This run uses the ASAP7 PDK with modified .lib files. The gates' delay, capacitance and power values were changed, so the results differ from those of the original ASAP7. The other PDK files (.lef, .gds, wire RC) are unchanged.

--- config.mk ---
export PLATFORM = asap7
export DESIGN_NAME = lsu_perf_event_counter
export DESIGN_NICKNAME = d
export VERILOG_FILES = /design/src/rtl/lsu_perf_event_counter.sv
export SDC_FILE = /design/constraint.sdc
export NUM_CORES = 1
export LEC_CHECK = 0
export ABC_CLOCK_PERIOD_IN_PS = 2260
export BC_NLDM_LIB_FILES = /design/modified/asap7sc7p5t_AO_RVT_FF_nldm_211120.lib /design/modified/asap7sc7p5t_INVBUF_RVT_FF_nldm_220122.lib /design/modified/asap7sc7p5t_OA_RVT_FF_nldm_211120.lib /design/modified/asap7sc7p5t_SIMPLE_RVT_FF_nldm_211120.lib /design/modified/asap7sc7p5t_SEQ_RVT_FF_nldm_220123.lib
export BUFFER_PORTS_ARGS = -buffer_cell BUFx4_ASAP7_75t_R
export CELL_PAD_IN_SITES_DETAIL_PLACEMENT = 1
export CELL_PAD_IN_SITES_GLOBAL_PLACEMENT = 1
export CORE_MARGIN = 0.5
export CORE_UTILIZATION = 42
export CORNER = BC
export DETAILED_ROUTE_END_ITERATION = 8
export MAX_ROUTING_LAYER = M5
export PLACE_DENSITY = 0.81
export SKIP_LAST_GASP = 1
export SYNTH_ARGS = -nofsm -noshare
export SYNTH_HDL_FRONTEND = slang
export SYNTH_SLANG_ARGS = --single-unit
--- constraint.sdc ---
# times in ps, capacitances in fF
create_clock -name clk -period 2260 [get_ports clk]
set_clock_uncertainty 10 [all_clocks]
set_input_delay 113 -clock clk [delete_from_list [all_inputs] [get_ports clk]]
set_output_delay 113 -clock clk [all_outputs]
set_load 1 [all_outputs]
--- src/rtl/lsu_perf_event_counter.sv ---
// lsu_perf_event_counter: saturating LSQ/disambiguation event counters with periodic snapshots.
// Ports:
//   clk, rst                  clock; asynchronous active-high reset
//   enable                    event counting enable
//   load_cnt, store_cnt       loads/stores issued this cycle (0..2, 3 counts as 2)
//   load_fwd, load_violation  LSQ event strobes
//   bloom_hit, ss_predict,
//   ss_false_pos, ss_false_neg disambiguation event strobes
//   freeze                    hold counters and timer
//   clear_req / clear_ack     four-phase clear handshake
//   lsq_counters              snapshot: loads, stores, forwarded, violated
//   disambiguation_counters   snapshot: bloom hits, predictions, false pos/neg
//   sample_valid              one-cycle pulse when a new snapshot is visible
//   overflow                  sticky, set when any live counter saturates
package lsu_types;
    typedef struct packed {
        logic [31:0] total_loads;
        logic [31:0] total_stores;
        logic [31:0] forwarded_loads;
        logic [31:0] violated_loads;
        logic [31:0] bloom_filter_hits;
        logic [31:0] store_set_predictions;
        logic [31:0] false_positives;
        logic [31:0] false_negatives;
    } perf_counters_t;
endpackage

module lsu_perf_event_counter
    import lsu_types::*;
#(
    parameter int CNT_W         = 32,
    parameter int SAMPLE_PERIOD = 1024
) (
    input  logic           clk,
    input  logic           rst,
    input  logic           enable,
    input  logic [1:0]     load_cnt,
    input  logic [1:0]     store_cnt,
    input  logic           load_fwd,
    input  logic           load_violation,
    input  logic           bloom_hit,
    input  logic           ss_predict,
    input  logic           ss_false_pos,
    input  logic           ss_false_neg,
    input  logic           freeze,
    input  logic           clear_req,
    output logic           clear_ack,
    output perf_counters_t lsq_counters,
    output perf_counters_t disambiguation_counters,
    output logic           sample_valid,
    output logic           overflow
);
    localparam int TW = $clog2(SAMPLE_PERIOD);
    localparam logic [TW-1:0] LAST = TW'(SAMPLE_PERIOD - 1);

    typedef enum logic [1:0] {RUN, FROZEN, CLEARING} state_t;

    state_t           state, state_nxt;
    logic [TW-1:0]    timer;
    logic [CNT_W-1:0] live     [8];
    logic [CNT_W-1:0] live_nxt [8];
    logic [CNT_W-1:0] snap     [8];
    logic [1:0]       inc      [8];
    logic [7:0]       sat;
    logic             run, count, tick;

    always_comb begin
        state_nxt = clear_req                      ? CLEARING :
                    state == CLEARING              ? RUN      :
                    (state == RUN && freeze)       ? FROZEN   :
                    (state == FROZEN && !freeze)   ? RUN      : state;
    end

    // clear_req overrides everything in the same cycle, so a clear on the
    // sample-tick cycle suppresses both the snapshot and sample_valid.
    assign run       = state == RUN && !clear_req;
    assign count     = run && enable;
    assign tick      = run && timer == LAST;
    assign clear_ack = state == CLEARING;

    assign inc[0] = count ? (load_cnt  == 2'd3 ? 2'd2 : load_cnt)  : 2'd0;
    assign inc[1] = count ? (store_cnt == 2'd3 ? 2'd2 : store_cnt) : 2'd0;
    assign inc[2] = {1'b0, count & load_fwd};
    assign inc[3] = {1'b0, count & load_violation};
    assign inc[4] = {1'b0, count & bloom_hit};
    assign inc[5] = {1'b0, count & ss_predict};
    assign inc[6] = {1'b0, count & ss_false_pos};
    assign inc[7] = {1'b0, count & ss_false_neg};

    for (genvar i = 0; i < 8; i++) begin : g_cnt
        logic [CNT_W:0] sum;
        assign sum         = {1'b0, live[i]} + (CNT_W+1)'(inc[i]);
        assign sat[i]      = sum[CNT_W];
        assign live_nxt[i] = sat[i] ? '1 : sum[CNT_W-1:0];
    end

    always_ff @(posedge clk or posedge rst) begin
        if (rst) begin
            state        <= RUN;
            timer        <= '0;
            sample_valid <= 1'b0;
            overflow     <= 1'b0;
            live         <= '{default: '0};
            snap         <= '{default: '0};
        end else begin
            state        <= state_nxt;
            sample_valid <= tick;
            if (clear_req) begin
                timer    <= '0;
                overflow <= 1'b0;
                live     <= '{default: '0};
                snap     <= '{default: '0};
            end else if (run) begin
                timer    <= tick ? '0 : timer + 1'b1;
                overflow <= overflow | (|sat);
                live     <= live_nxt;
                if (tick)
                    snap <= live_nxt;
            end
        end
    end

    always_comb begin
        lsq_counters                                 = '0;
        lsq_counters.total_loads                     = 32'(snap[0]);
        lsq_counters.total_stores                    = 32'(snap[1]);
        lsq_counters.forwarded_loads                 = 32'(snap[2]);
        lsq_counters.violated_loads                  = 32'(snap[3]);
        disambiguation_counters                       = '0;
        disambiguation_counters.bloom_filter_hits     = 32'(snap[4]);
        disambiguation_counters.store_set_predictions = 32'(snap[5]);
        disambiguation_counters.false_positives       = 32'(snap[6]);
        disambiguation_counters.false_negatives       = 32'(snap[7]);
    end
endmodule

--- asap7_excerpts/config.mk ---
# From asap7/config.mk (excerpt)
# The design's config.mk overrides what is set with ?=.
export DONT_USE_CELLS          = *x1p*_ASAP7* *xp*_ASAP7*
export DONT_USE_CELLS          += SDF* ICG*
export IO_PLACER_H             ?= M4
export IO_PLACER_V             ?= M5
export PLACE_DENSITY ?= 0.60
export MIN_ROUTING_LAYER       ?= M2
export MIN_CLK_ROUTING_LAYER   ?= M4
export MAX_ROUTING_LAYER       ?= M7
--- asap7_excerpts/tech.lef ---
# From asap7/lef/asap7_tech_1x_201209.lef (excerpt)
LAYER M1
  TYPE ROUTING ;
  DIRECTION VERTICAL ;
  PITCH 0.036 ;
  WIDTH 0.018 ;
END M1
LAYER M2
  TYPE ROUTING ;
  DIRECTION HORIZONTAL ;
  WIDTH 0.018 ;
  PITCH 0.045 0.036 ;
END M2
LAYER M3
  TYPE ROUTING ;
  DIRECTION VERTICAL ;
  PITCH 0.036 ;
  WIDTH 0.018 ;
END M3
LAYER M4
  TYPE ROUTING ;
  DIRECTION HORIZONTAL ;
  PITCH 0.048 ;
  WIDTH 0.024 ;
END M4
LAYER M5
  TYPE ROUTING ;
  DIRECTION VERTICAL ;
  PITCH 0.048 ;
  WIDTH 0.024 ;
END M5
LAYER M6
  TYPE ROUTING ;
  DIRECTION HORIZONTAL ;
  PITCH 0.064 ;
  WIDTH 0.032 ;
END M6
LAYER M7
  TYPE ROUTING ;
  DIRECTION VERTICAL ;
  PITCH 0.064 ;
  WIDTH 0.032 ;
  TYPE ROUTING ;
  DIRECTION VERTICAL ;
END M7
# From asap7/lef/asap7sc7p5t_28_R_1x_220121a.lef (excerpt)
SITE asap7sc7p5t
  CLASS CORE ;
  SIZE 0.054 BY 0.270 ;
END asap7sc7p5t
--- asap7_excerpts/setRC.tcl ---
# From asap7/setRC.tcl (excerpt)
# Resistance in kohm and capacitance in fF, per um of wire. Final timing uses extracted values instead.
set_layer_rc -layer M2 -resistance 4.62311E-02 -capacitance 1.84542E-01
set_layer_rc -layer M3 -resistance 3.63251E-02 -capacitance 1.53955E-01
set_layer_rc -layer M4 -resistance 2.03083E-02 -capacitance 1.89434E-01
set_layer_rc -layer M5 -resistance 1.93005E-02 -capacitance 1.71593E-01
set_layer_rc -layer M6 -resistance 1.18619E-02 -capacitance 1.76146E-01
set_layer_rc -layer M7 -resistance 1.25311E-02 -capacitance 1.47030E-01
set_wire_rc -signal -resistance 3.23151E-02 -capacitance 1.73323E-01
set_wire_rc -clock -resistance 5.13971E-02 -capacitance 1.44549E-01
--- asap7_excerpts/modified/cells.lib ---
/* Modified .lib (not the original ASAP7 values) */
/* Excerpt of the modified library that the flow read. It holds, for a selection of cell families,
   the type with the most instances after synthesis (run 1). It also covers part of the worst setup
   path after synthesis (run 1). Delay tables are given for some arcs of that path, cut to the rows
   and columns near its slews and loads. Where several tables fit an arc's edges, the slowest sets
   its delay; tables that set no delay on this path are left out. Further tables are examples, with
   their first few index points only. Units and nominal conditions, the same in each file, are given
   once. Everything else is left out. */
/* /design/modified/asap7sc7p5t_AO_RVT_FF_nldm_211120.lib (modified) */
library (asap7sc7p5t_AO_RVT_FF_nldm_211120) {
  delay_model : table_lookup;
  capacitive_load_unit (1,ff);
  leakage_power_unit : "1pW";
  time_unit : "1ps";
  voltage_unit : "1V";
  input_threshold_pct_fall : 50;
  input_threshold_pct_rise : 50;
  nom_voltage : 0.77;
  output_threshold_pct_fall : 50;
  output_threshold_pct_rise : 50;
  slew_lower_threshold_pct_fall : 10;
  slew_lower_threshold_pct_rise : 10;
  slew_upper_threshold_pct_fall : 90;
  slew_upper_threshold_pct_rise : 90;
  lu_table_template (delay_template_7x7_x1) {
    variable_1 : input_net_transition;
    variable_2 : total_output_net_capacitance;
  }
  cell (AO21x1_ASAP7_75t_R) {
    area : 0.08748;
    leakage_power () {
      value : 54.13;
    }
    pin (Y) {
      direction : output;
      function : "(A1 * A2) + (B)";
      timing () {
        related_pin : "A1";
        timing_sense : positive_unate;
        timing_type : combinational;
        cell_rise (delay_template_7x7_x1) {
          index_1 ("5, 10");
          index_2 ("0.72, 1.44, 2.88");
          values ( \
            "12.3055, 14.5756, 18.6417", \
            "13.1817, 15.4555, 19.5162" \
          );
        }
      }
    }
    pin (A1) {
      direction : input;
      capacitance : 0.694409;
    }
    pin (A2) {
      direction : input;
      capacitance : 0.710274;
    }
    pin (B) {
      direction : input;
      capacitance : 0.710599;
    }
  }
}
/* /design/modified/asap7sc7p5t_INVBUF_RVT_FF_nldm_220122.lib (modified) */
library (asap7sc7p5t_INVBUF_RVT_FF_nldm_211120) {
  lu_table_template (delay_template_7x7_x1) {
    variable_1 : input_net_transition;
    variable_2 : total_output_net_capacitance;
  }
  power_lut_template (power_template_7x7_x1) {
    variable_1 : input_transition_time;
    variable_2 : total_output_net_capacitance;
  }
  cell (BUFx2_ASAP7_75t_R) {
    area : 0.0729;
    leakage_power () {
      value : 65.2339;
    }
    pin (Y) {
      direction : output;
      function : "A";
      timing () {
        related_pin : "A";
        timing_sense : positive_unate;
        timing_type : combinational;
        cell_fall (delay_template_7x7_x1) {
          index_1 ("5, 10");
          index_2 ("2.88, 5.76, 11.52");
          values ( \
            "15.6055, 19.421, 26.363", \
            "17.2451, 21.0313, 27.9712" \
          );
        }
      }
      internal_power () {
        related_pin : "A";
        rise_power (power_template_7x7_x1) {
          index_1 ("5, 10, 20");
          index_2 ("1.44, 2.88");
          values ( \
            "0.272621, 0.285063", \
            "0.264461, 0.275294", \
            "0.257533, 0.265101" \
          );
        }
      }
    }
    pin (A) {
      direction : input;
      capacitance : 0.577042;
    }
  }
  cell (INVx1_ASAP7_75t_R) {
    area : 0.04374;
    leakage_power () {
      value : 22.5052;
    }
    pin (Y) {
      direction : output;
      function : "!A";
      timing () {
        related_pin : "A";
        timing_sense : negative_unate;
        timing_type : combinational;
        cell_rise (delay_template_7x7_x1) {
          index_1 ("10, 20");
          index_2 ("5.76, 11.52");
          values ( \
            "33.7136, 58.9001", \
            "39.5421, 64.6485" \
          );
        }
      }
    }
    pin (A) {
      direction : input;
      capacitance : 0.663205;
    }
  }
}
/* /design/modified/asap7sc7p5t_OA_RVT_FF_nldm_211120.lib (modified) */
library (asap7sc7p5t_OA_RVT_FF_nldm_211120) {
  lu_table_template (delay_template_7x7_x1) {
    variable_1 : input_net_transition;
    variable_2 : total_output_net_capacitance;
  }
  power_lut_template (power_template_7x7_x1) {
    variable_1 : input_transition_time;
    variable_2 : total_output_net_capacitance;
  }
  cell (OA21x2_ASAP7_75t_R) {
    area : 0.10206;
    pin (Y) {
      direction : output;
      function : "(A1 * B) + (A2 * B)";
      timing () {
        related_pin : "A2";
        timing_sense : positive_unate;
        timing_type : combinational;
        cell_fall (delay_template_7x7_x1) {
          index_1 ("10, 20");
          index_2 ("1.44, 2.88");
          values ( \
            "29.0778, 32.9478", \
            "33.8476, 37.7364" \
          );
        }
      }
    }
    pin (A1) {
      direction : input;
      capacitance : 0.562705;
    }
    pin (A2) {
      direction : input;
      capacitance : 0.590126;
    }
    pin (B) {
      direction : input;
      capacitance : 0.579052;
    }
  }
  cell (OAI22x1_ASAP7_75t_R) {
    area : 0.1458;
    leakage_power () {
      value : 154.901;
    }
    pin (Y) {
      direction : output;
      function : "(!A1 * !A2) + (!B1 * !B2)";
      internal_power () {
        related_pin : "B2";
        when : "(!A1 * A2 * !B1)";
        rise_power (power_template_7x7_x1) {
          index_1 ("5, 10, 20");
          index_2 ("0.72, 1.44, 2.88");
          values ( \
            "0.378069, 0.379073, 0.381482", \
            "0.37159, 0.3719, 0.376132", \
            "0.370421, 0.371173, 0.36949" \
          );
        }
      }
    }
    pin (A1) {
      direction : input;
      capacitance : 1.08985;
    }
    pin (A2) {
      direction : input;
      capacitance : 1.21502;
    }
    pin (B1) {
      direction : input;
      capacitance : 1.00499;
    }
    pin (B2) {
      direction : input;
      capacitance : 1.13683;
    }
  }
}
/* /design/modified/asap7sc7p5t_SIMPLE_RVT_FF_nldm_211120.lib (modified) */
library (asap7sc7p5t_SIMPLE_RVT_FF_nldm_250407) {
  lu_table_template (delay_template_7x7) {
    variable_1 : input_net_transition;
    variable_2 : total_output_net_capacitance;
  }
  cell (AND2x2_ASAP7_75t_R) {
    area : 0.08748;
    cell_leakage_power : 99.6146;
    leakage_power () {
      value : 99.6146;
    }
    pin (Y) {
      direction : output;
      function : "(A * B)";
    }
    pin (A) {
      direction : input;
      capacitance : 0.678632;
    }
    pin (B) {
      direction : input;
      capacitance : 0.692413;
    }
  }
  cell (AND4x1_ASAP7_75t_R) {
    area : 0.10206;
    pin (Y) {
      direction : output;
      function : "(A * B * C * D)";
      timing () {
        related_pin : "A";
        timing_sense : positive_unate;
        timing_type : combinational;
        cell_rise (delay_template_7x7) {
          index_1 ("40, 80, 160, 320");
          index_2 ("1.44, 2.88, 5.76");
          values ( \
            "32.1466, 37.5491, 46.8672", \
            "38.1475, 43.4415, 52.7482", \
            "46.9835, 52.3636, 61.5727", \
            "59.989, 65.6154, 75.0934" \
          );
        }
      }
    }
    pin (A) {
      direction : input;
      capacitance : 0.789108;
    }
    pin (B) {
      direction : input;
      capacitance : 0.736631;
    }
    pin (C) {
      direction : input;
      capacitance : 0.734533;
    }
    pin (D) {
      direction : input;
      capacitance : 0.756067;
    }
  }
  cell (FAx1_ASAP7_75t_R) {
    area : 0.20412;
    cell_leakage_power : 125.07;
    leakage_power () {
      value : 125.07;
    }
    pin (CON) {
      direction : output;
      function : "(!A * !B) + (!A * !CI) + (!B * !CI)";
      timing () {
        related_pin : "CI";
        timing_sense : negative_unate;
        timing_type : combinational;
        when : "(A * !B)";
        cell_fall (delay_template_7x7) {
          index_1 ("10, 20");
          index_2 ("0.72, 1.44, 2.88");
          values ( \
            "19.5286, 24.3389, 33.7236", \
            "24.092, 29.0543, 38.4645" \
          );
        }
      }
    }
    pin (SN) {
      direction : output;
      function : "(A * B * !CI) + (A * !B * CI) + (!A * B * CI) + (!A * !B * !CI)";
    }
    pin (A) {
      direction : input;
      capacitance : 2.53367;
    }
    pin (B) {
      direction : input;
      capacitance : 2.78006;
    }
    pin (CI) {
      direction : input;
      capacitance : 2.0476;
    }
  }
  cell (NAND2x1_ASAP7_75t_R) {
    area : 0.08748;
    cell_leakage_power : 75.2135;
    leakage_power () {
      value : 75.2135;
    }
    pin (Y) {
      direction : output;
      function : "(!A) + (!B)";
      timing () {
        related_pin : "A";
        timing_sense : negative_unate;
        timing_type : combinational;
        cell_rise (delay_template_7x7) {
          index_1 ("5, 10");
          index_2 ("0.72, 1.44");
          values ( \
            "9.30593, 11.7086", \
            "11.2728, 13.6898" \
          );
        }
      }
    }
    pin (A) {
      direction : input;
      capacitance : 1.35951;
    }
    pin (B) {
      direction : input;
      capacitance : 1.36149;
    }
  }
  cell (NOR2x1_ASAP7_75t_R) {
    area : 0.08748;
    cell_leakage_power : 34.8634;
    leakage_power () {
      value : 34.8634;
    }
    pin (Y) {
      direction : output;
      function : "(!A * !B)";
      timing () {
        related_pin : "B";
        timing_sense : negative_unate;
        timing_type : combinational;
        cell_rise (delay_template_7x7) {
          index_1 ("10, 20");
          index_2 ("0.72, 1.44, 2.88");
          values ( \
            "6.61567, 8.48709, 11.9211", \
            "8.20688, 10.7123, 14.7316" \
          );
        }
      }
    }
    pin (A) {
      direction : input;
      capacitance : 1.22017;
    }
    pin (B) {
      direction : input;
      capacitance : 1.23669;
    }
  }
  cell (OR3x1_ASAP7_75t_R) {
    area : 0.08748;
    cell_leakage_power : 60.4296;
    leakage_power () {
      value : 60.4296;
    }
    pin (Y) {
      direction : output;
      function : "(A) + (B) + (C)";
    }
    pin (A) {
      direction : input;
      capacitance : 0.83673;
    }
    pin (B) {
      direction : input;
      capacitance : 0.784879;
    }
    pin (C) {
      direction : input;
      capacitance : 0.827223;
    }
  }
  cell (OR3x2_ASAP7_75t_R) {
    area : 0.10206;
    pin (Y) {
      direction : output;
      function : "(A) + (B) + (C)";
      timing () {
        related_pin : "B";
        timing_sense : positive_unate;
        timing_type : combinational;
        cell_fall (delay_template_7x7) {
          index_1 ("5, 10, 20");
          index_2 ("2.88, 5.76");
          values ( \
            "34.6064, 40.6907", \
            "35.9719, 42.063", \
            "38.8575, 44.9521" \
          );
        }
      }
    }
    pin (A) {
      direction : input;
      capacitance : 0.837851;
    }
    pin (B) {
      direction : input;
      capacitance : 0.784812;
    }
    pin (C) {
      direction : input;
      capacitance : 0.823562;
    }
  }
  cell (TIEHIx1_ASAP7_75t_R) {
    area : 0.04374;
    cell_leakage_power : 0.743768;
    leakage_power () {
      value : 0.743768;
    }
    pin (H) {
      direction : output;
      function : "1";
    }
  }
  cell (XNOR2x2_ASAP7_75t_R) {
    area : 0.16038;
    cell_leakage_power : 118.861;
    leakage_power () {
      value : 118.861;
    }
    pin (Y) {
      direction : output;
      function : "(A * B) + (!A * !B)";
      timing () {
        related_pin : "A";
        timing_sense : non_unate;
        timing_type : combinational;
        cell_rise (delay_template_7x7) {
          index_1 ("5, 10");
          index_2 ("1.44, 2.88");
          values ( \
            "29.0294, 32.2038", \
            "30.647, 33.8289" \
          );
        }
      }
    }
    pin (A) {
      direction : input;
      capacitance : 1.42856;
    }
    pin (B) {
      direction : input;
      capacitance : 1.33893;
    }
  }
}
/* /design/modified/asap7sc7p5t_SEQ_RVT_FF_nldm_220123.lib (modified) */
library (asap7sc7p5t_SEQ_RVT_FF_nldm_220123) {
  lu_table_template (delay_template_7x7) {
    variable_1 : input_net_transition;
    variable_2 : total_output_net_capacitance;
  }
  power_lut_template (passive_power_template_7x1) {
    variable_1 : input_transition_time;
  }
  cell (DFFASRHQNx1_ASAP7_75t_R) {
    area : 0.37908;
    leakage_power () {
      value : 192.578;
    }
    pin (QN) {
      direction : output;
      function : "IQN";
      timing () {
        related_pin : "CLK";
        timing_sense : non_unate;
        timing_type : rising_edge;
        cell_rise (delay_template_7x7) {
          index_1 ("5, 10");
          index_2 ("0.72, 1.44, 2.88");
          values ( \
            "52.0909, 57.0709, 65.2906", \
            "54.2272, 59.2214, 67.4451" \
          );
        }
      }
    }
    pin (CLK) {
      direction : input;
      capacitance : 0.649066;
      internal_power () {
        when : "(!D * !RESETN * !SETN * !QN)";
        rise_power (passive_power_template_7x1) {
          index_1 ("5, 10");
          values ( \
            "0.27429, 0.270321" \
          );
        }
      }
    }
    pin (D) {
      direction : input;
      capacitance : 0.804223;
    }
    pin (RESETN) {
      direction : input;
      capacitance : 1.03575;
    }
    pin (SETN) {
      direction : input;
      capacitance : 1.50215;
    }
    ff (IQN,IQNN) {
      clear : "!SETN";
      clocked_on : "CLK";
      next_state : "!D";
      preset : "!RESETN";
    }
  }
}
Results with the modified .lib:
# ---- Cells and area after synthesis (run 1), for the excerpt's cell types
# lib_cell n total_area_um2
set synth_cell_usage {}
lappend synth_cell_usage {DFFASRHQNx1 526 199.396}
lappend synth_cell_usage {BUFx2 416 30.326}
lappend synth_cell_usage {INVx1 353 15.440}
lappend synth_cell_usage {NOR2x1 225 19.683}
lappend synth_cell_usage {OAI22x1 181 26.390}
lappend synth_cell_usage {OR3x1 154 13.472}
lappend synth_cell_usage {AO21x1 100 8.748}
lappend synth_cell_usage {AND2x2 86 7.523}
lappend synth_cell_usage {XNOR2x2 70 11.227}
lappend synth_cell_usage {OA21x2 65 6.634}
lappend synth_cell_usage {NAND2x1 65 5.686}
lappend synth_cell_usage {AND4x1 3 0.306}
lappend synth_cell_usage {FAx1 2 0.408}
lappend synth_cell_usage {OR3x2 2 0.204}
lappend synth_cell_usage {TIEHIx1 1 0.044}
lappend synth_cell_usage {{types not in the excerpt (24)} 567 65.974}
lappend synth_cell_usage {total 2816 411.462}

# ---- Slew, load and delay along the worst setup path after synthesis (run 1)
# No wires, ideal clock.
dict set report synth_path_start {
  path_kind {input to register}
  port_arrival_ps 113.0
}
# lib_cell pins edges input_transition_ps fanout output_load_fF arc_delay_ps out_arrival_ps
set synth_arcs {}
lappend synth_arcs {BUFx2 A->Y fall->fall 0.0 8 5.64 17.7 130.7}
lappend synth_arcs {INVx1 A->Y fall->rise 17.0 10 8.25 48.6 179.3}
lappend synth_arcs {AND4x1 A->Y rise->rise 85.2 7 5.02 50.9 230.2}
lappend synth_arcs {AND3x1 C->Y rise->rise 39.6 2 1.93 27.2 257.4}
lappend synth_arcs {AND2x2 B->Y rise->rise 18.0 2 3.17 23.0 280.4}
lappend synth_arcs {FAx1 CI->CON rise->fall 15.1 1 1.33 26.0 306.4}
lappend synth_arcs {BUFx6f A->Y fall->fall 41.9 6 5.74 22.9 329.3}
lappend synth_arcs {OR5x2 E->Y fall->fall 9.6 7 5.94 63.4 392.7}
lappend synth_arcs {OR5x1 E->Y fall->fall 34.1 1 0.69 45.6 438.3}
lappend synth_arcs {BUFx3 A->Y fall->fall 15.2 10 8.71 22.2 460.4}
lappend synth_arcs {OR3x1 B->Y fall->fall 17.6 3 2.89 37.1 497.6}
lappend synth_arcs {BUFx6f A->Y fall->fall 25.1 10 9.39 21.0 518.5}
lappend synth_arcs {OR3x2 B->Y fall->fall 11.9 6 5.33 41.7 560.2}
lappend synth_arcs {OR3x1 C->Y fall->fall 26.4 2 1.81 34.6 594.8}
lappend synth_arcs {OA21x2 A2->Y fall->fall 19.1 1 1.23 32.9 627.7}
lappend synth_arcs {NOR2x1 B->Y fall->rise 12.5 1 0.80 7.3 635.0}
dict set report synth_path_end {
  arrival_time_ps 635.0
  t_required_ps 2228.8
  slack_ps 1593.8
}

Results with the modified .lib:
==> results of run 1 <==
## synth_stat cells (all sizes together), types with 4 or more instances
| library cell | count |
|---|---|
| DFFASRHQN | 526 |
| BUF | 424 |
| OA211 | 22 |
| AO32 | 37 |
| OR4 | 110 |
| INV | 354 |
| OAI22 | 181 |
| AO21 | 100 |
| XNOR2 | 70 |
| NAND2 | 66 |
| OR5 | 52 |
| AO221 | 39 |
| OAI21 | 67 |
| AND3 | 24 |
| AND2 | 86 |
| OR3 | 156 |
| NOR2 | 225 |
| AOI211 | 4 |
| OR2 | 64 |
| XOR2 | 56 |
| OA21 | 65 |
| AOI21 | 73 |
## metal layers
metal  up-vias  GRT usage
M1        9792          -
M2       16250     0.2560
M3        1685     0.2209
M4         362    0.02171
M5           0    0.02020
M6           0          -
M7           -          -
## layout make-up
cell class,instances,area (um2)
Sequential cell,526,199.4
Clock buffer,32,9.827
Clock inverter,22,1.371
Tap cell,288,8.398
Fill cell,6278,504.5
Timing Repair Buffer,295,30.47
Inverter,354,15.59
Tie cell,782,34.20
Multi-Input combinational cell,1510,165.4
## power breakdown
| group | total (mW) | leakage (nW) | switching (mW) | internal, mW |
|---|---|---|---|---|
| clock | 0.303 | 8.00 | 0.149 | 0.154 |
| combinational | 0.0452 | 128 | 0.0392 | 0.00587 |
| sequential | 0.158 | 52.8 | 0.00167 | 0.156 |
## registers in the layout, indices dropped and copies added (netlist names)
name / cells
sample_valid: 1
timer: 10
overflow: 1
disambiguation_counters: 128
live: 256
state: 2
lsq_counters: 128
## per-stage QoR
stage | utilization | power, mW
global placement | 0.4676 | 0.2067
floorplan | - | 0.2132
global route | 0.4795 | 0.5220
detailed placement | 0.4676 | 0.2068
finish | 0.4795 | 0.5062
CTS | 0.4791 | 0.5083
## cell usage in the layout, fill, tap and decap left out, drive strengths merged, types with 67 or more instances in the layout
cell type / n
XNOR2: 70
BUF: 327
TIEHI: 526
OAI22: 181
OR3: 156
AND2: 86
OAI21: 67
OR4: 110
AO21: 100
NOR2: 225
DFFASRHQN: 526
INV: 376
TIELO: 256
AOI21: 73
## worst paths after layout
kind                                                from                                      end  slack [ps]  cells after the start
setup / recovery                               clear_req                    live[207]$_DFFE_PP0P_        1520                     13
hold / removal                                 clear_req                    live[113]$_DFFE_PP0P_          28                      2
setup reg to reg                    state[0]$_DFFE_PP0P_                    live[207]$_DFFE_PP0P_        1534                     11
hold reg to reg            lsq_counters[150]$_DFFE_PP0P_            lsq_counters[150]$_DFFE_PP0P_          47                      1
max in group asynchronous                            rst                    live[251]$_DFFE_PP0P_        1886                      5
min in group asynchronous                            rst  disambiguation_counters[11]$_DFFE_PP0P_          45                      2
## logic make-up (layout without fill, tap and decap cells)
| family | count (synthesis) | in the layout |
|---|---|---|
| other cells | 2 | 782 |
| flops | 526 | 526 |
| fa+ha+maj | 2 | 2 |
| buf+inv | 778 | 703 |
| xor+xnor | 126 | 126 |
| compound gates | 592 | 592 |
| simple gates | 790 | 790 |
==> results.md, run 1 <==
- The width of the chip is 32.30 um.
- The setup TNS is 0 ps.
- The clock period minus final worst setup slack is 740.1 ps.
- After detailed routing, the M4 layer carries 881 um of wire.
- The number of unique standard cell types used by synthesis is 39.
- The delay of the slowest critical-path stage is 82 ps.
- Together, buffers and inverters on the worst path number 3.
- The clock tree from TritonCTS is done.
- The post-synthesis to final-layout area growth is 12.93%.
- The top-level I/O count is 530.
- The number of max-slew violations in the final report is 29.
- For the worst setup path, the data required time is 2306 ps.
- On the critical path, the stage with the largest delay is an instance of OR5x1.
- Gates resized during post-CTS repair numbered 0.
- The final cell count without fillers is 3809.
- The post-route M2 wirelength is 3576 um.
- The number of standard-cell rows in the floorplan is 115.
- Routability-driven placement finished with a final weighted congestion of 0.6028.
- The post-CTS setup repair buffer count is 0.
- The total number of yosys warnings is 1.
- The critical path's top delay family is simple AND/OR/NAND/NOR gates.
- The register area share after synthesis is 0.4846.
- The setup violation total in the final timing report is 0.
- For this run, the detailed router's first-pass iteration total came to 4.
- Summing all non-filler instances in the final layout gives an area of 464.7 um2.
- STA classifies the critical path endpoint as a register.
- The static leakage is 189.1 nW.
- The number of hold buffers added after CTS was 0.
- Of the total synthesized cell area, the portion taken by XOR and XNOR cells is 0.04911.
- The synthesized instance count is 2816.
- The CTS root buffer is BUFx8.
- In the final design database the tool counted 3516 nets.
- The routed wire length is 9546 um.
- The type of the setup path with the least slack is in -> reg.
- The number of antenna diodes in the final layout is 0.
- Of the total synthesized cell area, the portion taken by full adders, half adders and majority gates is 0.0009922.
- The largest family of logic cells by synthesized area is simple AND/OR/NAND/NOR gates.
- For the pin with the worst max-slew slack, the measured transition is 335.5 ps.
- The biggest area contributor in the post-synthesis netlist is DFFASRHQNx1.
- The sum of M3 wire segment lengths after detailed routing is 4758 um.
- The final reports fail on slew limit.
- In the routed design, unresolved DRC markers number 0.
- The main flop type after synthesis is DFFASRHQNx1.
- The area fraction of the dominant cell type after synthesis is 0.4846.
- The number of placed instances, taps included is 3754.
- After detailed routing, the average wire length per cell comes to 2.506 um.
- The timing-limited maximum frequency is 1351 MHz.
- The minimum setup slack after placement is 1456 ps.
- The maximum VDD drop is 918.3 uV.
- Setup repair after global routing left no endpoint under its margin.
- The summed instance area of the synthesized netlist is 411.5 um2.
- Of the total synthesized cell area, the portion taken by AND, OR, NAND and NOR gates is 0.1766.
- The placed instances occupy a cell area of 453.1 um2.
- The run finished, with violations left.
- Measured along the y axis, the die boundary spans 32.30 um.
- The count of max-cap constraint violations is 0.
- The final worst-path setup slack is 1520 ps.
- The area of the die is 1043 um2.
- Global routing finished with a remaining overflow of 0.
- The worst pin sits at a relative slew slack of -0.04843.
- The wire length of the first global-routing pass is 14300 um.
- The detailed router placed 28090 vias in this run.
- The final critical-path share of the clock period is 0.3275.
- Entering global routing, the biggest net connects 99 pins.
- The first routing iteration left 712 violations.
- Each instance of the synthesized netlist takes up on average 0.1461 um2.
- The fraction of the mapped netlist area in compound gates is 0.1749.
- In this run the worst hold path is classified as in -> reg.
- The core area is 969.1 um2.
- After synthesis the netlist holds a flip-flop and latch count of 526.
- The most repeated library cell on the critical path is AND2x2.
- The clock drives 526 sinks.
- In this run the number of H-tree levels came out at 1.
- Of the cells placed in the final design, the portion with a size suffix greater than 1 is 0.2051.
- The worst-case hold slack is 27.99 ps.
- The global routing usage summed across all routing layers is 0.1381.
- The worst setup path is launched from an input pin.
- At the worst endpoint, the arrival time is 786 ps.
- The clock latency of the later-clocked register in the worst-skew pair is 85 ps.
- The count of input and output buffers is 273.
- Along the worst path, the maximum fanout reaches 21.
- Ranked by total cell area, the synthesized netlist is headed by DFFASRHQNx1 48%, BUFx2 7.4%, OAI22x1 6.4%.
- The fraction of synthesis flops using an asynchronous set or reset pin is 1.000.
- The number of clock buffers added by TritonCTS is 30.
- The per-cell via count in the routed design is 7.375.
- The longest clock path from root to sink contains 3 buffers.
- The signal on the critical path passes through BUFx6f -> INVx3 -> AND4x1 -> AND3x1 -> AND2x2 -> FAx1 -> OR5x2 -> OR5x1 -> OR3x1 -> OR2x2 -> AND2x2 -> INVx1 -> OA211x2.
- The number of global-route vias before repair is 25330.
- The final antenna-violating net count is 0.
- The highest layer used for signal routing is M5.
- The hold violation total from the final report is 0.
- The power density over cell area is 1089 nW/um2.
- The HPWL after detailed placement is 6715 um.
- For this configuration, the core starts out at a cell density of 0.4246.
- After clock tree synthesis, the clock-pin slew on the worst setup and hold paths is 16 ps.
(Power assumes the default switching activity.)
==> run 2, diff against run 1 <==
--- a/config.mk
+++ b/config.mk
@@ -5,17 +5,17 @@
 export SDC_FILE = /design/constraint.sdc
 export NUM_CORES = 1
 export LEC_CHECK = 0
-export ABC_CLOCK_PERIOD_IN_PS = 2260
+export ABC_CLOCK_PERIOD_IN_PS = 740
 export BC_NLDM_LIB_FILES = /design/modified/asap7sc7p5t_AO_RVT_FF_nldm_211120.lib /design/modified/asap7sc7p5t_INVBUF_RVT_FF_nldm_220122.lib /design/modified/asap7sc7p5t_OA_RVT_FF_nldm_211120.lib /design/modified/asap7sc7p5t_SIMPLE_RVT_FF_nldm_211120.lib /design/modified/asap7sc7p5t_SEQ_RVT_FF_nldm_220123.lib
 export BUFFER_PORTS_ARGS = -buffer_cell BUFx4_ASAP7_75t_R
 export CELL_PAD_IN_SITES_DETAIL_PLACEMENT = 1
 export CELL_PAD_IN_SITES_GLOBAL_PLACEMENT = 1
 export CORE_MARGIN = 0.5
-export CORE_UTILIZATION = 42
+export CORE_UTILIZATION = 45
 export CORNER = BC
 export DETAILED_ROUTE_END_ITERATION = 8
 export MAX_ROUTING_LAYER = M5
-export PLACE_DENSITY = 0.81
+export PLACE_DENSITY = 0.82
 export SKIP_LAST_GASP = 1
 export SYNTH_ARGS = -nofsm -noshare
 export SYNTH_HDL_FRONTEND = slang
==> constraint.sdc (replaced) <==
# times in ps, capacitances in fF
create_clock -name clk -period 740 [get_ports clk]
set_clock_uncertainty 10 [all_clocks]
set_input_delay 37 -clock clk [delete_from_list [all_inputs] [get_ports clk]]
set_output_delay 37 -clock clk [all_outputs]
set_load 1 [all_outputs]
Results with the modified .lib:
==> run 2 against run 1 <==
  * The run still ends with slew limit unresolved
  * Worst setup slack worse by 1500 ps
  * Register-to-register slack worse by 1500 ps
  * Clock power grew to 3.3 times the previous value
  * Utilization is 3.8 points higher
  * Design area is 0.70% higher
  * Sequential cell count stayed put
  * Combinational power grew to 3.1 times the previous value
  * First-iteration DRC count is 8.0% higher
  * Critical path depth is 1 lower
  * Via count hardly changed
  * Critical path type is now reg -> reg
  * Highest routed layer unchanged
==> results.md, run 2 (synthesis gave the netlist of run 1 again) <==
- Walking the worst path, the cells encountered are AND4x1 -> AND3x1 -> AND2x2 -> FAx1 -> BUFx3 -> OR5x2 -> OR5x1 -> OR3x1 -> OR2x2 -> AND2x2 -> INVx1 -> OA211x2.
- The hold violation total from the final report is 0.
- The maximum VDD drop is 2749 uV.
- Summed over all failing endpoints, the final setup total negative slack is 0 ps.
- At the end of the flow, the number of nets in the layout was 3537.
- From synthesis to final layout, the design area changed by 13.72%.
- The core area is 904.7 um2.
- The number of placed instances, taps included is 3747.
- The final reports fail on slew limit.
- The final antenna-violating net count is 0.
- The worst-case hold slack is 3.377 ps.
- The number of gates resized after CTS is 0.
- The width of the chip is 31.24 um.
- Clock-pin slew was measured on the worst setup and hold paths at 16 ps.
- The category of the worst setup path capture point is a register.
- The static leakage is 191.5 nW.
- Detailed placement finished with a half-perimeter wire length of 6493 um.
- The maximum count of clock buffers along a single path is 3.
- Once the clock tree was built, the setup fixing pass inserted 0 buffers.
- Headroom to the max-slew limit came out at -0.5609.
- The type of the setup path with the least slack is reg -> reg.
- More flip-flops sit in one register than any other, and that register is live.
- Entering global routing, the biggest net connects 133 pins.
- The clock latency of the later-clocked register in the worst-skew pair is 82 ps.
- The number of buffers created by CTS is 31.
- The placed instances occupy a cell area of 453.6 um2.
- Setup repair after global routing left no endpoint under its margin.
- After routing the design area is 467.9 um2.
- The number of remaining DRC errors is 0.
- The run finished, with violations left.
- The top fanout value on the critical path is 21.
- Before antenna repair, the detailed router went through 6 iterations.
- Across every metal layer, demand over resource in global routing totals 0.1452.
- The slew at the pin closest to its max-slew limit is 499.5 ps.
- The floorplan has 111 rows.
- The finished layout holds 3819 standard cells, fillers aside.
- Across all layers, the routed design uses 28090 vias.
- At the end of the flow the core is filled with cells to 0.5172.
- The min-delay analysis places its worst path in the category in -> async.
- The number of hold buffers added after CTS was 17.
- Summed over all layers, the routed wires come to 9320 um.
- The clock sink total is 526.
- Counting stages on the worst path, the most repeated cell is AND2x2.
- The design draws 1.615 mW.
- Timing analysis after detailed placement gives a worst setup slack of 68.74 ps.
- The worst setup path is launched from a register.
- The first global-routing pass estimated 14100 um of wire.
- In the layout the commonest cells are 526 x DFFASRHQNx1, 526 x TIEHIx1, 352 x INVx1.
- The routed wirelength normalized by instance count is 2.440 um.
- CTS built an H-tree with a depth of 1.
- The delay of the slowest critical-path stage is 94 ps.
- TritonCTS built the clock tree.
- The die extent in y is 31.24 um.
- The total congestion overflow is 0.
- For the worst setup path, the data arrival time is 727 ps.
- The CTS root buffer is BUFx8.
- In this run the power density over the cells is 3451 nW/um2.
- The number of antenna diodes in the final layout is 0.
- Of the cells placed in the final design, the portion with a size suffix greater than 1 is 0.2101.
- The count of max-cap constraint violations is 0.
- At the end of routability-driven placement, the weighted congestion stood at 0.6142.
- The number of max-slew violations in the final report is 119.
- The flip-flop count of the largest register after layout is 256.
- The critical path's top delay family is simple AND/OR/NAND/NOR gates.
- The timing-limited maximum frequency is 1473 MHz.
- The worst-path cell with the longest stage delay is DFFASRHQNx1.
- The number of global-route vias before repair is 25850.
- The final worst-path setup slack is 61.12 ps.
- The count of input and output buffers is 273.
- In this run the count of I/O pins placed on the die edge is 530.
- The first-iteration detailed-routing DRC count is 769.
- The smallest clock period supported by the final layout is computed as 678.9 ps.
- The critical path contains buffers and inverters numbering 2 combined.
- The area of the die is 975.8 um2.
- Setup violations remaining at the end of the flow were counted as 0.
- STA puts the critical path data required time at 789 ps.
- Using the TritonRoute via totals, the vias-per-cell ratio works out to 7.355.
- The effective utilization at floorplan is 0.4548.
- The final critical-path share of the clock period is 0.9174.
[run 2: cell count changes in the layout (fill, tap and decap cells not counted), moves of 2 or more]
cell,delta
INVx1,-2
BUFx6f,+5
BUFx16f,+4
INVx3,-5
CKINVDCx8,+2
BUFx3,-2
BUFx2,+17
[run 2: worst reg2reg max path, stage by stage (launching register included)]
cell	delay (ps)
DFFASRHQNx1	94
AND4x1	42
AND3x1	27
AND2x2	24
FAx1	28
BUFx3	27
OR5x2	68
OR5x1	81
OR3x1	80
OR2x2	74
AND2x2	44
INVx1	23
OA211x2	39
[run 2: layout make-up]
class	instances	area, um2
well taps	278	8.106
inverters	354	15.73
clock buffers	36	11.11
repair buffers	315	32.27
multi-input cells	1510	165.4
flip-flops and latches	526	199.4
fillers	6019	436.8
clock inverters	18	1.677
tie cells	782	34.20
[run 2: routing by layer]
metal	share of wire	up-vias	global-route usage	wire, um
M1	-	9833	-	-
M2	0.39	16140	0.2780	3611
M3	0.50	1744	0.2328	4638
M4	0.082	371	0.01572	768
M5	0.032	0	0.01894	301
M6	0	0	-	0
M7	0	-	-	0
[run 2: final timing paths]
path,end,cells after the start,startpoint,slack (ps)
hold reg to reg,overflow$_DFFE_PP0P_,1,overflow$_DFFE_PP0P_,47
min in group clk,live[76]$_DFFE_PP0P_,5,clear_req,5
hold / removal,disambiguation_counters[3]$_DFFE_PP0P_,5,rst,3
setup / recovery,live[207]$_DFFE_PP0P_,12,state[1]$_DFFE_PP0P_,61
max in group asynchronous,lsq_counters[251]$_DFFE_PP0P_,6,rst,472
setup reg to reg,live[207]$_DFFE_PP0P_,12,state[1]$_DFFE_PP0P_,61
[run 2: report_power, final]
| group | leakage (nW) | switching (mW) | internal [mW] | total (mW) |
|---|---|---|---|---|
| clock network | 9.04 | 0.461 | 0.529 | 0.990 |
| registers | 52.8 | 0.00470 | 0.478 | 0.482 |
| logic | 130 | 0.121 | 0.0206 | 0.142 |
| total | 191 | 0.587 | 1.03 | 1.61 |
==> run 3, diff against run 2 <==
--- a/config.mk
+++ b/config.mk
@@ -5,7 +5,7 @@
 export SDC_FILE = /design/constraint.sdc
 export NUM_CORES = 1
 export LEC_CHECK = 0
-export ABC_CLOCK_PERIOD_IN_PS = 740
+export ABC_CLOCK_PERIOD_IN_PS = 715
 export BC_NLDM_LIB_FILES = /design/modified/asap7sc7p5t_AO_RVT_FF_nldm_211120.lib /design/modified/asap7sc7p5t_INVBUF_RVT_FF_nldm_220122.lib /design/modified/asap7sc7p5t_OA_RVT_FF_nldm_211120.lib /design/modified/asap7sc7p5t_SIMPLE_RVT_FF_nldm_211120.lib /design/modified/asap7sc7p5t_SEQ_RVT_FF_nldm_220123.lib
 export BUFFER_PORTS_ARGS = -buffer_cell BUFx4_ASAP7_75t_R
 export CELL_PAD_IN_SITES_DETAIL_PLACEMENT = 1
@@ -16,7 +16,6 @@
 export DETAILED_ROUTE_END_ITERATION = 8
 export MAX_ROUTING_LAYER = M5
 export PLACE_DENSITY = 0.82
-export SKIP_LAST_GASP = 1
 export SYNTH_ARGS = -nofsm -noshare
 export SYNTH_HDL_FRONTEND = slang
 export SYNTH_SLANG_ARGS = --single-unit
==> constraint.sdc (replaced) <==
# times in ps, capacitances in fF
create_clock -name clk -period 715 [get_ports clk]
set_clock_uncertainty 10 [all_clocks]
set_input_delay 35.75 -clock clk [delete_from_list [all_inputs] [get_ports clk]]
set_output_delay 35.75 -clock clk [all_outputs]
set_load 1 [all_outputs]
Results with the modified .lib:
==> run 3 against run 2 <==
  * The flow now finishes without violations
  * Sequential share of layout area fell by 0.22 points
  * Via count rose by 0.37%
  * Clock power rose by 7%
  * Die area did not move
  * Highest routed layer unchanged
==> results.md, run 3 (synthesis gave the netlist of run 1 again) <==
- The run finished with clean final reports.
- The class of the tightest hold or removal check is in -> reg.
- For this run, global-route usage on M3 was measured as 0.2310.
- The source of the worst register-to-register timing path is state[1]$_DFFE_PP0P_.
- The count of input and output buffers is 273.
- The number of standard-cell rows in the floorplan is 111.
- The floorplan step defined a die boundary enclosing 975.8 um2.
- The clock tree from TritonCTS is done.
- The later pin in the worst-skew pair is clocked with a latency of 82 ps.
- In this run the worst setup path begins at state[1]$_DFFE_PP0P_.
- The CTS root buffer is BUFx8.
- Dividing the detail-routed via count by the number of cells gives 7.351.
- The maximum VDD drop is 2839 uV.
- The worst max-slew margin expressed relative to the limit is 0.1594.
- The count of max-cap constraint violations is 0.
- The maximum count of clock buffers along a single path is 3.
- The first global-routing pass estimated 14250 um of wire.
- The flip-flop count of the largest register after layout is 256.
- For this run, design rule violations remaining after detail routing come to 0.
- Overall power consumption after layout is estimated at 1.711 mW.
- Routability-driven placement finished with a final weighted congestion of 0.6186.
- Walking the worst path, the cells encountered are BUFx3 -> AND4x1 -> AND3x1 -> AND2x2 -> FAx1 -> BUFx3 -> OR5x2 -> OR5x1 -> OR3x1 -> OR2x2 -> AND2x2 -> INVx1 -> OA211x2.
- The number of gates resized after CTS is 0.
- The register containing the most flip-flops in the final layout is live.
- The worst setup path is captured at a register.
- The post-route M2 wirelength is 3512 um.
- The hold violation total from the final report is 0.
- The slowest stage of the critical path is the OR5x1 cell.
- The CTS clock-pin slew for the worst setup and hold paths is 16 ps.
- The pin count of the biggest net entering global routing is 99.
- For this block, the initial DRC count from the detailed router was 843.
- The layout cell share with drive strength beyond 1 is 0.2139.
- The setup path with the least slack is of type reg -> reg.
- The timing-limited maximum frequency is 1549 MHz.
- The first-pass detailed-route iteration total is 4.
- Setup repair after global routing left no endpoint under its margin.
- The power density over cell area is 3637 nW/um2.
- Data on the critical path arrives at its endpoint at 694 ps.
- The top-level I/O count is 530.
- Relative to the synthesized area, the layout overhead comes to 14.31%.
- The fraction of M4 tracks used by global routing is 0.01988.
- The detailed placement HPWL is 6609 um.
- The final critical-path share of the clock period is 0.9032.
- The total area inside the core boundary comes to 904.7 um2.
- The destination of the worst register-to-register timing path is live[207]$_DFFE_PP0P_.
- Setup violations remaining at the end of the flow were counted as 0.
- For the final routed database, the setup TNS stands at 0 ps.
- M2 is the most crowded layer.
- The worst setup path endpoint is live[207]$_DFFE_PP0P_.
- Summed over all nets, wire length on M4 after detailed routing comes to 885 um.
- The number of max-slew violations in the final report was 0.
- The initial utilization of the core area, before any placement, comes to 0.4548.
- For this design the static power due to leakage is 193.1 nW.
- The routed wirelength normalized by instance count is 2.439 um.
- The number of cell instances on the worst register-to-register path is 13.
- Clock tree synthesis found a total of 526 sinks.
- The clock period minus final worst setup slack is 645.8 ps.
- The worst hold path begins at load_cnt[0].
- The slew at the pin closest to its max-slew limit is 269.0 ps.
- In the global route stage, overall resource usage came out at 0.1465.
- The delay of the slowest critical-path stage is 81 ps.
- The total congestion overflow is 0.
- The number of diodes is 0.
- The number of vias in the routed layout is 28190.
- Wires add up to 9353 um.
- The sum of M3 wire segment lengths after detailed routing is 4616 um.
- For this run, the post-layout net count is 3550.
- Buffers added to address setup during post-CTS repair amount to 0.
- STA classifies the critical path startpoint as a register.
- The number of levels in the clock H-tree is 1.
- The M2 track demand over resource in global routing is 0.2775.
- The width of the chip is 31.24 um.
- The final antenna-violating net count is 0.
- The top fanout value on the critical path is 21.
- The number of global-route vias before repair is 25770.
- Data on the critical path is required at its endpoint by 763 ps.
- The setup slack on the worst flop-to-flop path is 69 ps.
- The die extent in y is 31.24 um.
- Clock tree synthesis inserted a total of 31 buffers.
- In the layout the commonest cells are 526 x DFFASRHQNx1, 526 x TIEHIx1, 351 x INVx1.
[run 3: stage by stage]
step                      area, um2  worst slack [ps]  utilization  std cells  hold WS, ps
after detailed placement      454.1             70.27       0.5020       3754        39.31
after global placement        454.1             75.05       0.5020       3754        39.23
after CTS                     469.7             75.46       0.5192       3833       0.2377
after global routing          470.4             56.56       0.5199       3835        4.160
after floorplan               445.6             126.1            -       3596        37.70
final                         470.4             69.23       0.5199       3835        6.089
[run 3: critical path: cells and delay by family (launching register included)]
| family | cells | cell delay, ps |
|---|---|---|
| AO/OA/AOI/OAI | 1 | 39 |
| AND/OR/NAND/NOR | 8 | 419 |
| flip-flops | 1 | 57 |
| adder cells (fa/ha/maj) | 1 | 23 |
| buffers and inverters | 3 | 70 |
[run 3: worst min path at each step]
| stage | endpoint | cells after the start |
|---|---|---|
| floorplan | state[0]$_DFFE_PP0P_ | 2 |
| global placement | live[113]$_DFFE_PP0P_ | 2 |
| detailed placement | live[113]$_DFFE_PP0P_ | 2 |
| CTS | lsq_counters[224]$_DFFE_PP0P_ | 5 |
| global route | lsq_counters[224]$_DFFE_PP0P_ | 5 |
| finish | lsq_counters[224]$_DFFE_PP0P_ | 5 |
[run 3: area by class of cell]
type	count	area (um2)
inverter	354	15.73
clock buffer	38	11.75
tie	782	34.20
clock inverter	19	2.245
timing repair buffer	328	33.50
multi-input combinational	1510	165.4
sequential	526	199.4
tap	278	8.106
fill	6019	434.3
[run 3: report_power, final]
| group | leakage [nW] | total (mW) | internal, mW | switching, mW |
|---|---|---|---|---|
| Sequential | 52.8 | 0.499 | 0.494 | 0.00452 |
| Combinational | 131 | 0.149 | 0.0227 | 0.126 |
| Clock | 9.60 | 1.06 | 0.579 | 0.484 |
| Total | 193 | 1.71 | 1.10 | 0.614 |
[run 3: layer usage]
| metal | part of all wire | up-vias |
|---|---|---|
| M7 | 0 | - |
| M6 | 0 | 0 |
| M2 | 0.38 | 16170 |
| M3 | 0.49 | 1768 |
| M4 | 0.095 | 388 |
| M5 | 0.036 | 0 |
| M1 | - | 9862 |
[run 3: repair_timing]
item	4_1_cts	5_1_grt
hold endpoints to repair	113	0
hold buffers	22	0
endpoints found under the setup margin	0	0
